## src/rtl/ir_control_sequencer.sv

```systemverilog
// Hardwired fetch/decode/execute sequencer: one T-state per clock, decoded strobes, multi-cycle MUL/DIV, HALT and illegal trap.
// Optional feature: define IR_SEQ_INSTR_COUNT_EN to add the 32-bit instr_count output.
module ir_control_sequencer #(
    parameter int NUM_REGS      = 16,
    parameter int MULDIV_CYCLES = 4
) (
    input  logic                clk,
    input  logic                reset,
    input  logic                run,
    input  logic [31:0]         ir,
    input  logic                mem_ready,
    output logic                pc_out,
    output logic                mar_in,
    output logic                inc_pc,
    output logic                read,
    output logic                mdr_in,
    output logic                mdr_out,
    output logic                ir_in,
    output logic                y_in,
    output logic                z_in,
    output logic                z_low_out,
    output logic                z_high_out,
    output logic                hi_in,
    output logic                lo_in,
    output logic [NUM_REGS-1:0] gpr_in,
    output logic [NUM_REGS-1:0] gpr_out,
    output logic [3:0]          alu_op,
    output logic                halted,
    output logic                illegal_op,
    output logic [3:0]          state
`ifdef IR_SEQ_INSTR_COUNT_EN
    ,
    output logic [31:0]         instr_count
`endif
);

    localparam int CW = (MULDIV_CYCLES > 1) ? $clog2(MULDIV_CYCLES) : 1;

    typedef enum logic [3:0] {
        S_IDLE = 4'd0,
        S_T0   = 4'd1,
        S_T1   = 4'd2,
        S_T2   = 4'd3,
        S_T3   = 4'd4,
        S_T4   = 4'd5,
        S_T5   = 4'd6,
        S_T6   = 4'd7,
        S_HALT = 4'd8
    } state_t;

    state_t        state_reg, state_next;
    logic [CW-1:0] cnt_reg, cnt_next;

    logic [4:0] opcode;
    logic [3:0] ra_field, rb_field, rc_field;
    logic       alu_class, is_muldiv, is_halt, reg_oob, is_illegal;
    logic [3:0] alu_sel;
    logic       ra_en, rb_en, rc_en;
    logic       unused_ir_bits;

    assign opcode         = ir[31:27];
    assign ra_field       = ir[26:23];
    assign rb_field       = ir[22:19];
    assign rc_field       = ir[18:15];
    assign unused_ir_bits = ^ir[14:0];

    always_comb begin
        alu_class = 1'b1;
        is_muldiv = 1'b0;
        alu_sel   = 4'b0000;
        case (opcode)
            5'b00011: alu_sel = 4'b0010;
            5'b00100: alu_sel = 4'b0011;
            5'b01001: alu_sel = 4'b0000;
            5'b01010: alu_sel = 4'b0001;
            5'b01110: begin alu_sel = 4'b0100; is_muldiv = 1'b1; end
            5'b01111: begin alu_sel = 4'b0101; is_muldiv = 1'b1; end
            default:  alu_class = 1'b0;
        endcase
    end

    // Fields are compared at full width so a 4-bit index above NUM_REGS-1 traps instead of aliasing.
    assign is_halt    = (opcode == 5'b11011);
    assign reg_oob    = ({1'b0, ra_field} >= 5'(NUM_REGS)) ||
                        ({1'b0, rb_field} >= 5'(NUM_REGS)) ||
                        ({1'b0, rc_field} >= 5'(NUM_REGS));
    assign is_illegal = !is_halt && (!alu_class || reg_oob);

    always_ff @(posedge clk) begin
        if (reset) begin
            state_reg <= S_IDLE;
            cnt_reg   <= '0;
        end else begin
            state_reg <= state_next;
            cnt_reg   <= cnt_next;
        end
    end

    always_comb begin
        state_next = state_reg;
        cnt_next   = cnt_reg;
        pc_out     = 1'b0;
        mar_in     = 1'b0;
        inc_pc     = 1'b0;
        read       = 1'b0;
        mdr_in     = 1'b0;
        mdr_out    = 1'b0;
        ir_in      = 1'b0;
        y_in       = 1'b0;
        z_in       = 1'b0;
        z_low_out  = 1'b0;
        z_high_out = 1'b0;
        hi_in      = 1'b0;
        lo_in      = 1'b0;
        alu_op     = 4'b0000;
        halted     = 1'b0;
        illegal_op = 1'b0;
        ra_en      = 1'b0;
        rb_en      = 1'b0;
        rc_en      = 1'b0;
        case (state_reg)
            S_IDLE: begin
                if (run) state_next = S_T0;
            end
            S_T0: begin
                pc_out     = 1'b1;
                mar_in     = 1'b1;
                inc_pc     = 1'b1;
                state_next = S_T1;
            end
            S_T1: begin
                read   = 1'b1;
                mdr_in = 1'b1;
                if (mem_ready) state_next = S_T2;
            end
            S_T2: begin
                mdr_out    = 1'b1;
                ir_in      = 1'b1;
                state_next = S_T3;
            end
            S_T3: begin
                if (is_halt) begin
                    state_next = S_HALT;
                end else if (is_illegal) begin
                    illegal_op = 1'b1;
                    state_next = run ? S_T0 : S_IDLE;
                end else begin
                    rb_en      = 1'b1;
                    y_in       = 1'b1;
                    state_next = S_T4;
                    if (is_muldiv) cnt_next = CW'(MULDIV_CYCLES - 1);
                end
            end
            S_T4: begin
                rc_en  = 1'b1;
                z_in   = 1'b1;
                alu_op = alu_sel;
                if (!is_muldiv || cnt_reg == '0) state_next = S_T5;
                else                             cnt_next   = cnt_reg - CW'(1);
            end
            S_T5: begin
                z_low_out = 1'b1;
                if (is_muldiv) begin
                    lo_in      = 1'b1;
                    state_next = S_T6;
                end else begin
                    ra_en      = 1'b1;
                    state_next = run ? S_T0 : S_IDLE;
                end
            end
            S_T6: begin
                z_high_out = 1'b1;
                hi_in      = 1'b1;
                state_next = run ? S_T0 : S_IDLE;
            end
            S_HALT: begin
                halted = 1'b1;
            end
            default: state_next = S_IDLE;
        endcase
    end

    // Each enable is gated to a single state, so gpr_in and gpr_out can never overlap.
    for (genvar gi = 0; gi < NUM_REGS; gi++) begin : g_gpr
        assign gpr_out[gi] = !reg_oob && ((rb_en && rb_field == 4'(gi)) ||
                                          (rc_en && rc_field == 4'(gi)));
        assign gpr_in[gi]  = !reg_oob && ra_en && (ra_field == 4'(gi));
    end

    assign state = state_reg;

`ifdef IR_SEQ_INSTR_COUNT_EN
    always_ff @(posedge clk) begin
        if (reset) begin
            instr_count <= '0;
        end else if ((state_reg == S_T5 && !is_muldiv) || state_reg == S_T6) begin
            instr_count <= instr_count + 32'd1;
        end
    end
`endif

endmodule

```

## config.mk

```make
export PLATFORM = asap7
export DESIGN_NAME = ir_control_sequencer
export DESIGN_NICKNAME = d
export VERILOG_FILES = /design/src/rtl/ir_control_sequencer.sv
export SDC_FILE = /design/constraint.sdc
export NUM_CORES = 1
export LEC_CHECK = 0
export BUFFER_PORTS_ARGS = -buffer_cell BUFx4_ASAP7_75t_R
export CORE_MARGIN = 1
export CORE_UTILIZATION = 35
export CORNER = TC
export CTS_BUF_LIST = BUFx16f_ASAP7_75t_R
export CTS_CLUSTER_SIZE = 40
export DETAILED_ROUTE_END_ITERATION = 6
export GPL_ROUTABILITY_DRIVEN = 1
export PLACE_DENSITY = 0.69
export SLEW_MARGIN = 20
export SYNTH_ARGS = -nofsm -noshare
export SYNTH_HDL_FRONTEND = slang
export SYNTH_SLANG_ARGS = --single-unit
```

## constraint.sdc

```tcl
# times in ps, capacitances in fF
create_clock -name clk -period 245 [get_ports clk]
set_input_delay 49 -clock clk [delete_from_list [all_inputs] [get_ports clk]]
set_output_delay 49 -clock clk [all_outputs]
set_load 3 [all_outputs]
```

== After elaboration in Yosys (flattened, before gate mapping) ==
Cells that the tools add are included.

* Word-level logic and storage cells: 184
* Input bits: 36
* Register bits after elaboration: 6

* Equality and inequality tests: 67
* Add/subtract/negate cells: 1
* Bitwise operators: 1
* Mux-type cells: 34
* Reduce and logical (&&, ||, !) cells: 79

{| class="wikitable"
|+ Operators by type and width
! cell !! number
|-
| $eq A4 B4 Y1 const B || 25
|-
| $eq A4 B3 Y1 const B || 16
|-
| $logic_and A1 B1 Y1 || 49
|-
| $pmux W4 S9 || 1
|-
| $eq A4 B2 Y1 const B || 8
|-
| $eq A5 B4 Y1 const B || 4
|-
| $mux W1 || 20
|-
| $mux W4 || 5
|-
| $logic_or A1 B1 Y1 || 17
|-
| $eq A4 B1 Y1 const B || 4
|-
| $logic_not A4 Y1 || 4
|-
| $pmux W3 S5 || 1
|-
| $ne A2 B2 Y1 const B || 7
|-
| $mux W2 || 4
|-
| $mux W3 || 2
|-
| $reduce_or A6 Y1 || 1
|-
| $eq A5 B2 Y1 const B || 1
|-
| $eq A5 B3 Y1 const B || 1
|-
| $eq A5 B5 Y1 const B || 1
|-
| $reduce_and A5 Y1 || 1
|-
| $pmux W2 S2 || 1
|-
| $reduce_and A4 Y1 || 1
|-
| $logic_not A1 Y1 || 3
|-
| $logic_not A2 Y1 || 1
|-
| 4 further kinds || 4
|}

== Longest topological paths before layout ==
Gate-level depths: netlist of the first run.

* Depth after elaboration: 10
* Gate-level depth with buffers: 7
* Gate-level depth less buffers: 5

== Worst setup path after synthesis of the first run ==
OpenSTA, ideal clock, no wires.

* Kind: register to output
* From: reg state_reg[2] (netlist: state[2])
* To: out gpr_out[13]
* Path buffers: 2
* Stages on the path, launching flop included: 8
* Data required time: 196.0 ps
* Setup slack: -35.9 ps
* Arrival time: 231.9 ps
* Cell sequence: DFFHQNx1 BUFx12f INVx8 AND4x2 BUFx12f AND3x4 AND3x1 AO21x2

* Cells in the longest elaborated chain, start to end: 4

{| class="wikitable"
|+ Ends and longest elaborated chain
! what !! RTL line !! RTL
|-
| start, declared || 51 || <nowiki>state_t state_reg, state_next;</nowiki>
|-
| start signal, assigned || 94 || <nowiki>state_reg <= state_next;</nowiki>
|-
| $eq A4 B3 Y1 || - ||
|-
| $mux W1 || - ||
|-
| net z_in || 20 || <nowiki>output logic z_in,</nowiki>
|-
| $logic_and A1 B1 Y1 || 186 || <nowiki>(rc_en && rc_field == 4'(gi)));</nowiki>
|-
| $logic_or A1 B1 Y1 || 185 || <nowiki>assign gpr_out[gi] = !reg_oob && ((rb_en && rb_field == 4'(gi)) ||</nowiki>
|-
| end, declared || 26 || <nowiki>output logic [NUM_REGS-1:0] gpr_out,</nowiki>
|}

The timed path passes the listed nets, and every way through them passes these cells.

== Final worst setup path of the first run ==
* From: reg state_reg[0] (netlist: state[0])
* To: out gpr_out[1]

* Cells in the longest elaborated chain, start to end: 4

{| class="wikitable"
|+ Ends and longest elaborated chain
! what !! RTL line !! RTL
|-
| $eq A4 B3 Y1 || 121 || <nowiki>case (state_reg)</nowiki>
|-
| $mux W1 || 121 ||
|-
| $logic_and A1 B1 Y1 (on tied branches) || 185, 186 ||
|-
| $logic_or A1 B1 Y1 * || 185 ||
|}

Every way passes the cells marked *; elsewhere a longest branch is shown, timed or not.

==> results.yml, run 1 <==
timing:
  rsz0062_at_grt: "true"
  finalCritPeriodShare: 1.32
  finalCriticalPeriod_ps: 323
  setup_viol: 54
  slew_headroom: 0.838
  fin_skew_ps: 0.696
  fin_hold_ws_ps: 33.3
  drv_slew: 0
  timing.fmax_ghz: 3.10
  timing.final.ws_setup_ps: -77.9
  hold_violations: 0
  tightestPinTransition_ps: 51.7
global_route:
  grt_pass1_vias: 1959
  grt_usage: 0.0743
  grt_pass1_wl_um: 848
  grt_max_degree: 11
  grt.overflow.total: 0
logic_synthesis:
  yosysWarnings: 1
  synthTopCellsByArea: "AND3x1, DFFHQNx1, AO22x2"
  syn_avg_cell_area_sq_um: 0.111
  netlist_area_sq_um: 18.6
  synth_cell_types: 41
  synth_seq_area_share: 0.0940
  synthesis.nets: 203
  synth.most_common_cell: "AND3x1"
  synth_commonest_cells: "AND3x1, INVx1, AND2x2, BUFx2"
  netlist.area_leader.share: 0.108
  synthesis.instances: 167
  synthArstFlopShare: 0
  synth-seq-cells: 6
  synth_flop_cell: "DFFHQNx1"
  yosys.area.top_type: "AND3x1"
clock_tree:
  ctsHoldBuffers: 0
  clk_latency_ps: 34
  clkTransAtPathRegs_ps: 7
  numCtsBuffers: 3
  cts_buffer_depth: 2
  cts_tree: "built"
  cts.sink_count: 6
  htree_levels: 1
  cts-root-buf: "BUFx16f"
power:
  p_seq_frac: 0.110
  leakagePower_nw: 52.0
  sw_frac_of_total: 0.329
  p_sw_mw: 0.123
  intPower_mw: 0.250
  combPwrFrac: 0.618
  clkPwrFrac: 0.272
  ir_worst_vdd_mv: 3.19
  p_per_area_mw_per_mm2: 10400
worst_setup_path:
  path_class: "register to output port"
  rr_worst_depth: 8
  endpoint_kind: "output port"
  cp_cell_sequence: "BUFx3, INVx5, AND4x2, AND3x4, AND3x1, AO21x2, BUFx6f"
  cp_slowest_cell: "DFFHQNx1"
  worstPathArrival_ps: 274
  cp-start-kind: "register"
  required_ps: 196
  path_max_fanout: 5
  slowest_delay_ps: 55
layout:
  layout.cells.non_filler: 327
  syn2layout_area_growth_pct: 91.9
  nets: 313
  fin_area_sq_um: 35.7
  drive_above_1_share: 0.738
  diodes: 0
  largest_reg_flops: 4
drt:
  dr.pass1.iters: 2
  vias_per_cell: 6.22
  final_antenna_net_count: 0
  num_vias: 2033
  wl_per_cell_um: 1.63
  wl_m2_um: 189
  drt_iter0_drc: 28
  m3_length_um: 267
  wirelength_um: 534
  wl_m4_um: 39
  drc_errors: 0
  topRoutingLayerUsed: "M5"
die:
  rows: 26
  fp.dieW_um: 9.29
  start_util: 0.367
  die_h_um: 9.29
  fp.coreArea_sq_um: 50.8
  ios: 91
  dieArea_sq_um: 86.4
place:
  port_buffers: 74
  post_dp_cell_area_sq_um: 30.2
  dp_hpwl_um: 423
  dp_slack_ps: -66.3
  place_congestion: 0.503
  dp.cells: 308
run:
  drv_cap: 0
worst_hold_path:
  hold_depth: 2
  min_path_type: "input port to register"
status:
  violations: "negative setup slack"
  status: "finished with violations"
cell usage in the layout (no fill, tap or decap), types with 3 or more instances in the layout:
cell / instances
BUFx3: 34
AO32x2: 5
NAND2x1: 8
AND2x4: 4
NOR2x1: 8
BUFx4: 27
AND3x4: 17
AO22x2: 7
BUFx16f: 3
AND2x2: 6
AND5x1: 3
AND4x2: 10
OR3x1: 4
AND3x1: 8
BUFx4f: 4
NOR3x2: 3
INVx1: 21
DFFHQNx1: 6
AO21x2: 6
BUFx6f: 57
AO21x1: 5
power by group through the flow:
| stage | clock network (mW) | registers, mW | logic, mW |
|---|---|---|---|
| 2_1_floorplan | 0 | 0.0408 | 0.126 |
| 3_3_place_gp | 0 | 0.0414 | 0.180 |
| 3_5_place_dp | 0 | 0.0414 | 0.180 |
| 4_1_cts | 0.102 | 0.0410 | 0.224 |
| 5_1_grt | 0.102 | 0.0412 | 0.239 |
| 6_report | 0.101 | 0.0410 | 0.231 |
path summary, 6_finish.rpt:
| path | from | endpoint | slack, ps |
|---|---|---|---|
| setup reg to reg | state[0] | state[2] | -20 |
| hold reg to reg | cnt_reg[1] | cnt_reg[1] | 67 |
| setup / recovery | state[0] | gpr_out[1] | -78 |
| hold / removal | reset | cnt_reg[0] | 33 |
cell families (layout without fill, tap and decap cells):
family / after synthesis / after routing / share of synthesized area
buffers and inverters: 42 / 150 / 0.173
flip-flops: 6 / 6 / 0.0940
other: 1 / 1 / 0.00235
XOR/XNOR: 1 / 1 / 0.00940
AND/OR/NAND/NOR: 81 / 81 / 0.467
AO/OA/AOI/OAI: 36 / 36 / 0.255
worst max-delay path, delay by kind of cell (launching register included):
kind	cells	cell delay, ps
flip-flops	1	55
AND/OR/NAND/NOR	3	108
buffers and inverters	3	55
AO/OA/AOI/OAI	1	18
stage by stage:
| stage | power [mW] | utilization | TNS [ps] |
|---|---|---|---|
| 2_1_floorplan | 0.166 | - | -881 |
| 3_3_place_gp | 0.221 | 0.595 | -1812 |
| 3_5_place_dp | 0.222 | 0.595 | -1860 |
| 4_1_cts | 0.367 | 0.687 | -2684 |
| 5_1_grt | 0.382 | 0.703 | -3110 |
| 6_report | 0.373 | 0.703 | -2828 |
metal layers:
metal / up-vias / track usage
M1: 804 / -
M2: 1044 / 0.151
M3: 126 / 0.153
M4: 59 / 0.0216
M5: 0 / 0.0343
M6: 0 / 0
M7: - / 0
area by class of cell:
cell class	instances	area, sq um
Tap cell	52	1.52
Clock buffer	3	0.962
Multi-Input combinational cell	118	15.6
Tie cell	1	0.0437
Fill cell	251	15.1
Sequential cell	6	1.75
Inverter	25	1.30
Timing Repair Buffer	122	14.5
timing repair:
action | in CTS | in global routing
gates resized for setup | 111 | 11
endpoints found under the hold margin | 0 | 0
endpoints found under the setup margin | 53 | 54
setup buffers | 11 | 8
pin swaps | 27 | 22
No activity file was read; power rests on OpenSTA's default activity.
==> run 2: changes to the inputs <==
==> constraint.sdc (replaced) <==
# times in ps, capacitances in fF
create_clock -name clk -period 245 [get_ports clk]
set_input_delay 49 -clock clk [delete_from_list [all_inputs] [get_ports clk]]
set_output_delay 49 -clock clk [all_outputs]
set_load 2 [all_outputs]
==> run 2 against run 1 <==
  * The flow still finishes with violations (negative setup slack)
  * Final cell count is 0.31% higher
  * Non-clock buffer count is 1 higher
  * Die area stayed put
  * Via count is 1.6% lower
  * Critical path type unchanged
  * Core utilization is 3.2 points lower
  * Design area is 4.6% lower
  * Sequential cell count stayed put
  * Largest cell class is now buffers
  * Critical path depth stayed put
  * Global-route usage is 0.17 points higher
==> results.yml, run 2 (synthesis results as in run 1) <==
status:
  violations: "negative setup slack"
  status: "finished with violations"
clock_tree:
  ctsHoldBuffers: 0
  clk_latency_ps: 35
  cts.sink_count: 6
  numCtsBuffers: 3
  htree_levels: 1
  cts_tree: "built"
  clkTransAtPathRegs_ps: 7
  cts-root-buf: "BUFx16f"
  cts_buffer_depth: 2
layout:
  layout_commonest_cell: "BUFx6f"
  layout.cells.non_filler: 328
  drive_above_1_share: 0.692
  mostFrequentLayoutCells: "BUFx6f, BUFx3, BUFx4, INVx1, AND3x1"
  diodes: 0
  syn2layout_area_growth_pct: 83.0
  fillers: 286
  nets: 314
  largest_reg_flops: 4
drt:
  vias_per_cell: 6.10
  num_vias: 2001
  wl_m2_um: 184
  wl_m4_um: 59
  dr.pass1.iters: 5
  wirelength_um: 542
  drc_errors: 0
  final_antenna_net_count: 0
  drt_iter0_drc: 20
  m3_length_um: 268
  wl_per_cell_um: 1.65
place:
  dp.cells: 311
  place_congestion: 0.534
  port_buffers: 74
  dp_hpwl_um: 438
power:
  sw_frac_of_total: 0.315
  ir_worst_vdd_mv: 2.69
  intPower_mw: 0.260
  leakagePower_nw: 48.1
  finalPower_mw: 0.380
  combPwrFrac: 0.620
  clkPwrFrac: 0.270
  p_seq_frac: 0.110
  p_sw_mw: 0.120
  p_per_area_mw_per_mm2: 11100
timing:
  setup_viol: 55
  slew_headroom: 0.841
  fin_skew_ps: 0.900
  rsz0062_at_grt: "true"
  drv_slew: 0
  fin_hold_ws_ps: 33.0
  hold_violations: 0
  timing.final.ws_setup_ps: -78.3
  timing.fmax_ghz: 3.09
  tightestPinTransition_ps: 50.9
  finalCritPeriodShare: 1.32
  timing.setup.tns_ps: -3186
  finalCriticalPeriod_ps: 323
worst_setup_path:
  cp-start-kind: "register"
  endpoint_kind: "output port"
  required_ps: 196
  worstPathArrival_ps: 274
  path_max_fanout: 5
  path_class: "register to output port"
worst_hold_path:
  min_path_type: "input port to register"
global_route:
  grt.overflow.total: 0
  grt_pass1_vias: 1894
  grt_pass1_wl_um: 852
  grt_usage: 0.0760
  grt_max_degree: 11
run:
  drv_cap: 0
die:
  ios: 91
  rows: 26
  start_util: 0.367
  dieArea_sq_um: 86.4
  fp.dieW_um: 9.29
  fp.coreArea_sq_um: 50.8
  die_h_um: 9.29
[run 2: cell types whose count changed in the layout (fill, tap and decap cells not counted), sizes merged]
cell  change
BUF       +1
[run 2: power groups by stage]
stage	Clock [mW]	Sequential [mW]	Combinational, mW
finish	0.103	0.0418	0.235
floorplan	0	0.0408	0.117
detailed placement	0	0.0423	0.180
global route	0.104	0.0420	0.243
global placement	0	0.0424	0.179
CTS	0.103	0.0420	0.214
[run 2: through the flow]
step | setup WS, ps | instance area [sq um] | util
2_1_floorplan | -28.2 | 18.6 | -
3_3_place_gp | -59.9 | 29.0 | 0.571
3_5_place_dp | -62.9 | 29.0 | 0.571
4_1_cts | -80.4 | 32.5 | 0.640
5_1_grt | -84.2 | 34.1 | 0.671
6_report | -78.3 | 34.1 | 0.671
[run 2: final cells by class]
| class | instances | area (sq um) | share of cell area |
|---|---|---|---|
| sequential | 6 | 1.75 | 0.0513 |
| tap | 52 | 1.52 | 0.0445 |
| tie | 1 | 0.0437 | 0.00128 |
| timing repair buffer | 123 | 14.3 | 0.419 |
| multi-input combinational | 118 | 14.2 | 0.417 |
| clock buffer | 3 | 0.962 | 0.0282 |
| inverter | 25 | 1.31 | 0.0385 |
[run 2: per-layer routing]
metal  share of wire  up-vias  track usage
M1                 -      805            -
M2              0.34     1011        0.141
M3              0.49      132        0.158
M4              0.11       53       0.0342
M5             0.054        0       0.0357
M6                 0        0            0
M7                 0        -            0
[run 2: worst paths after layout]
path | from | to | slack (ps) | cells after the start
worst min register to register | cnt_reg[1] | cnt_reg[1] | 65 | 1
worst max-delay path | state[2] | gpr_out[1] | -78 | 7
worst max register to register | state[2] | state[2] | -44 | 8
worst min-delay path | reset | cnt_reg[0] | 33 | 2
[run 2: critical path, stage by stage (launching register included)]
cell and delay (ps):
DFFHQNx1 60, BUFx6f 29, INVx8 7, AND4x2 46
AND3x4 33, AND3x1 25, AO21x1 18, BUFx4f 19
[run 2: what timing repair did]
action,CTS,global route
pin swaps,31,25
hold endpoints to repair,0,0
gates resized for setup,70,41
setup buffers,10,8
endpoints found under the setup margin,53,56
==> run 3: changes to the inputs <==
--- a/config.mk
+++ b/config.mk
@@ -6,7 +6,7 @@
 export NUM_CORES = 1
 export LEC_CHECK = 0
 export BUFFER_PORTS_ARGS = -buffer_cell BUFx4_ASAP7_75t_R
-export CORE_MARGIN = 1
+export CORE_MARGIN = 1.2
 export CORE_UTILIZATION = 35
 export CORNER = TC
 export CTS_BUF_LIST = BUFx16f_ASAP7_75t_R
==> run 3 against run 2 <==
  * The run still ends with negative setup slack unresolved
  * Sequential cell count is the same
  * Non-clock buffer count is the same
  * Power shrank 3.7%
  * Global-route usage down 0.34 points
==> results.yml, run 3 (synthesis results as in run 1) <==
timing:
  drv_slew: 0
  fin_skew_ps: 0.920
  fin_hold_ws_ps: 35.4
  setup_viol: 55
  timing.fmax_ghz: 3.07
  tightestPinTransition_ps: 53.6
  timing.final.ws_setup_ps: -80.5
  finalCriticalPeriod_ps: 325
  rsz0062_at_grt: "true"
  slew_headroom: 0.833
  hold_violations: 0
  finalCritPeriodShare: 1.33
worst_setup_path:
  rr_worst_depth: 9
  worstPathArrival_ps: 276
  endpoint_kind: "output port"
  required_ps: 196
  r2r_start: "state[2]"
  path_max_fanout: 5
  r2r_slack_ps: -49
  path_class: "register to output port"
  cp-start-kind: "register"
  r2r-end: "state[2]"
die:
  die_h_um: 9.69
  start_util: 0.367
  rows: 26
  fp.coreArea_sq_um: 50.8
  dieArea_sq_um: 94.0
  ios: 91
  fp.dieW_um: 9.69
drt:
  drt_iter0_drc: 22
  vias_per_cell: 6.06
  num_vias: 1988
  wirelength_um: 576
  drc_errors: 0
  final_antenna_net_count: 0
  dr.pass1.iters: 4
  wl_per_cell_um: 1.76
power:
  finalPower_mw: 0.366
  leakagePower_nw: 47.9
  ir_worst_vdd_mv: 3.09
  p_per_area_mw_per_mm2: 10800
clock_tree:
  cts.sink_count: 6
  cts_buffer_depth: 2
  htree_levels: 1
  ctsHoldBuffers: 0
  clk_latency_ps: 34
  cts-root-buf: "BUFx16f"
  cts_tree: "built"
  numCtsBuffers: 3
  clkTransAtPathRegs_ps: 7
global_route:
  grt.overflow.total: 0
  grt_pass1_wl_um: 923
  grt_pass1_vias: 1985
  grt_max_degree: 11
  grt_usage: 0.0726
layout:
  nets: 314
  syn2layout_area_growth_pct: 81.9
  largest_reg_flops: 4
  fin_util: 0.667
  layout.cells.non_filler: 328
  drive_above_1_share: 0.688
  layout_commonest_cell: "BUFx6f"
  mostFrequentLayoutCells: "BUFx6f, BUFx4, BUFx3, INVx1, AND3x1"
  diodes: 0
worst_hold_path:
  hold_depth: 2
  hold_end: "cnt_reg[0]"
  min_from: "reset"
  min_path_type: "input port to register"
place:
  port_buffers: 74
  dp_hpwl_um: 450
  dp_slack_ps: -64.8
  dp.cells: 312
  place_congestion: 0.537
status:
  violations: "negative setup slack"
  status: "finished with violations"
run:
  drv_cap: 0
run 3: changes by cell type in the layout (fill, tap and decap cells not counted), moves of 2 or more:
cell and change:
NAND2x1 -2, BUFx6f -2, AND4x2 -2, AND4x1 +2, BUFx4 +14, BUFx3 +2, NAND2x2 +2, BUFx4f -15
run 3: final cells by class:
cell class	count	area, sq um
Multi-Input combinational cell	118	14.2
Inverter	25	1.30
Sequential cell	6	1.76
Timing Repair Buffer	123	14.1
Fill cell	278	16.9
Clock buffer	3	0.962
Tie cell	1	0.0437
Tap cell	52	1.52
run 3: per-stage QoR:
step | setup TNS, ps | area (sq um)
global placement | -1709 | 29.0
detailed placement | -1749 | 29.0
finish | -3098 | 33.9
floorplan | -713 | 18.6
CTS | -2859 | 33.4
global route | -3445 | 33.9
run 3: how the worst max path moves through the flow:
stage | startpoint | endpoint | slack (ps) | depth (start not counted)
after detailed placement | ir[28] | gpr_out[6] | -65 | 7
after CTS | state[1] | gpr_out[0] | -78 | 6
after floorplan | state[2] | gpr_out[11] | -28 | 7
after global routing | state[2] | gpr_out[1] | -86 | 7
after global placement | ir[28] | gpr_out[6] | -62 | 7
final | state[2] | gpr_out[1] | -80 | 7
run 3: per-layer routing:
metal	GRT usage	routed length, um
M2	0.139	204
M3	0.155	290
M4	0.0352	55
M5	0.0217	27
M6	0	0
M7	0	0
run 3: power by group:
part	internal, mW	switching [mW]	total [mW]
sequential	0.0384	0.00490	0.0433
clock	0.0842	0.0172	0.101
combinational	0.128	0.0933	0.221
total	0.250	0.115	0.366
run 3: critical path, cell delays in order (launching register included):
cell and delay [ps]:
DFFHQNx1 56, BUFx6f 28, INVx8 8, AND4x2 48
AND3x4 34, AND3x1 25, AO21x1 20, BUFx4f 20
run 3: repair_timing:
action / in CTS / in global routing
cloned: 0 / 0
endpoints found under the setup margin: 53 / 55
gates resized for setup: 88 / 10
setup buffers: 11 / 7
pin swaps: 34 / 20
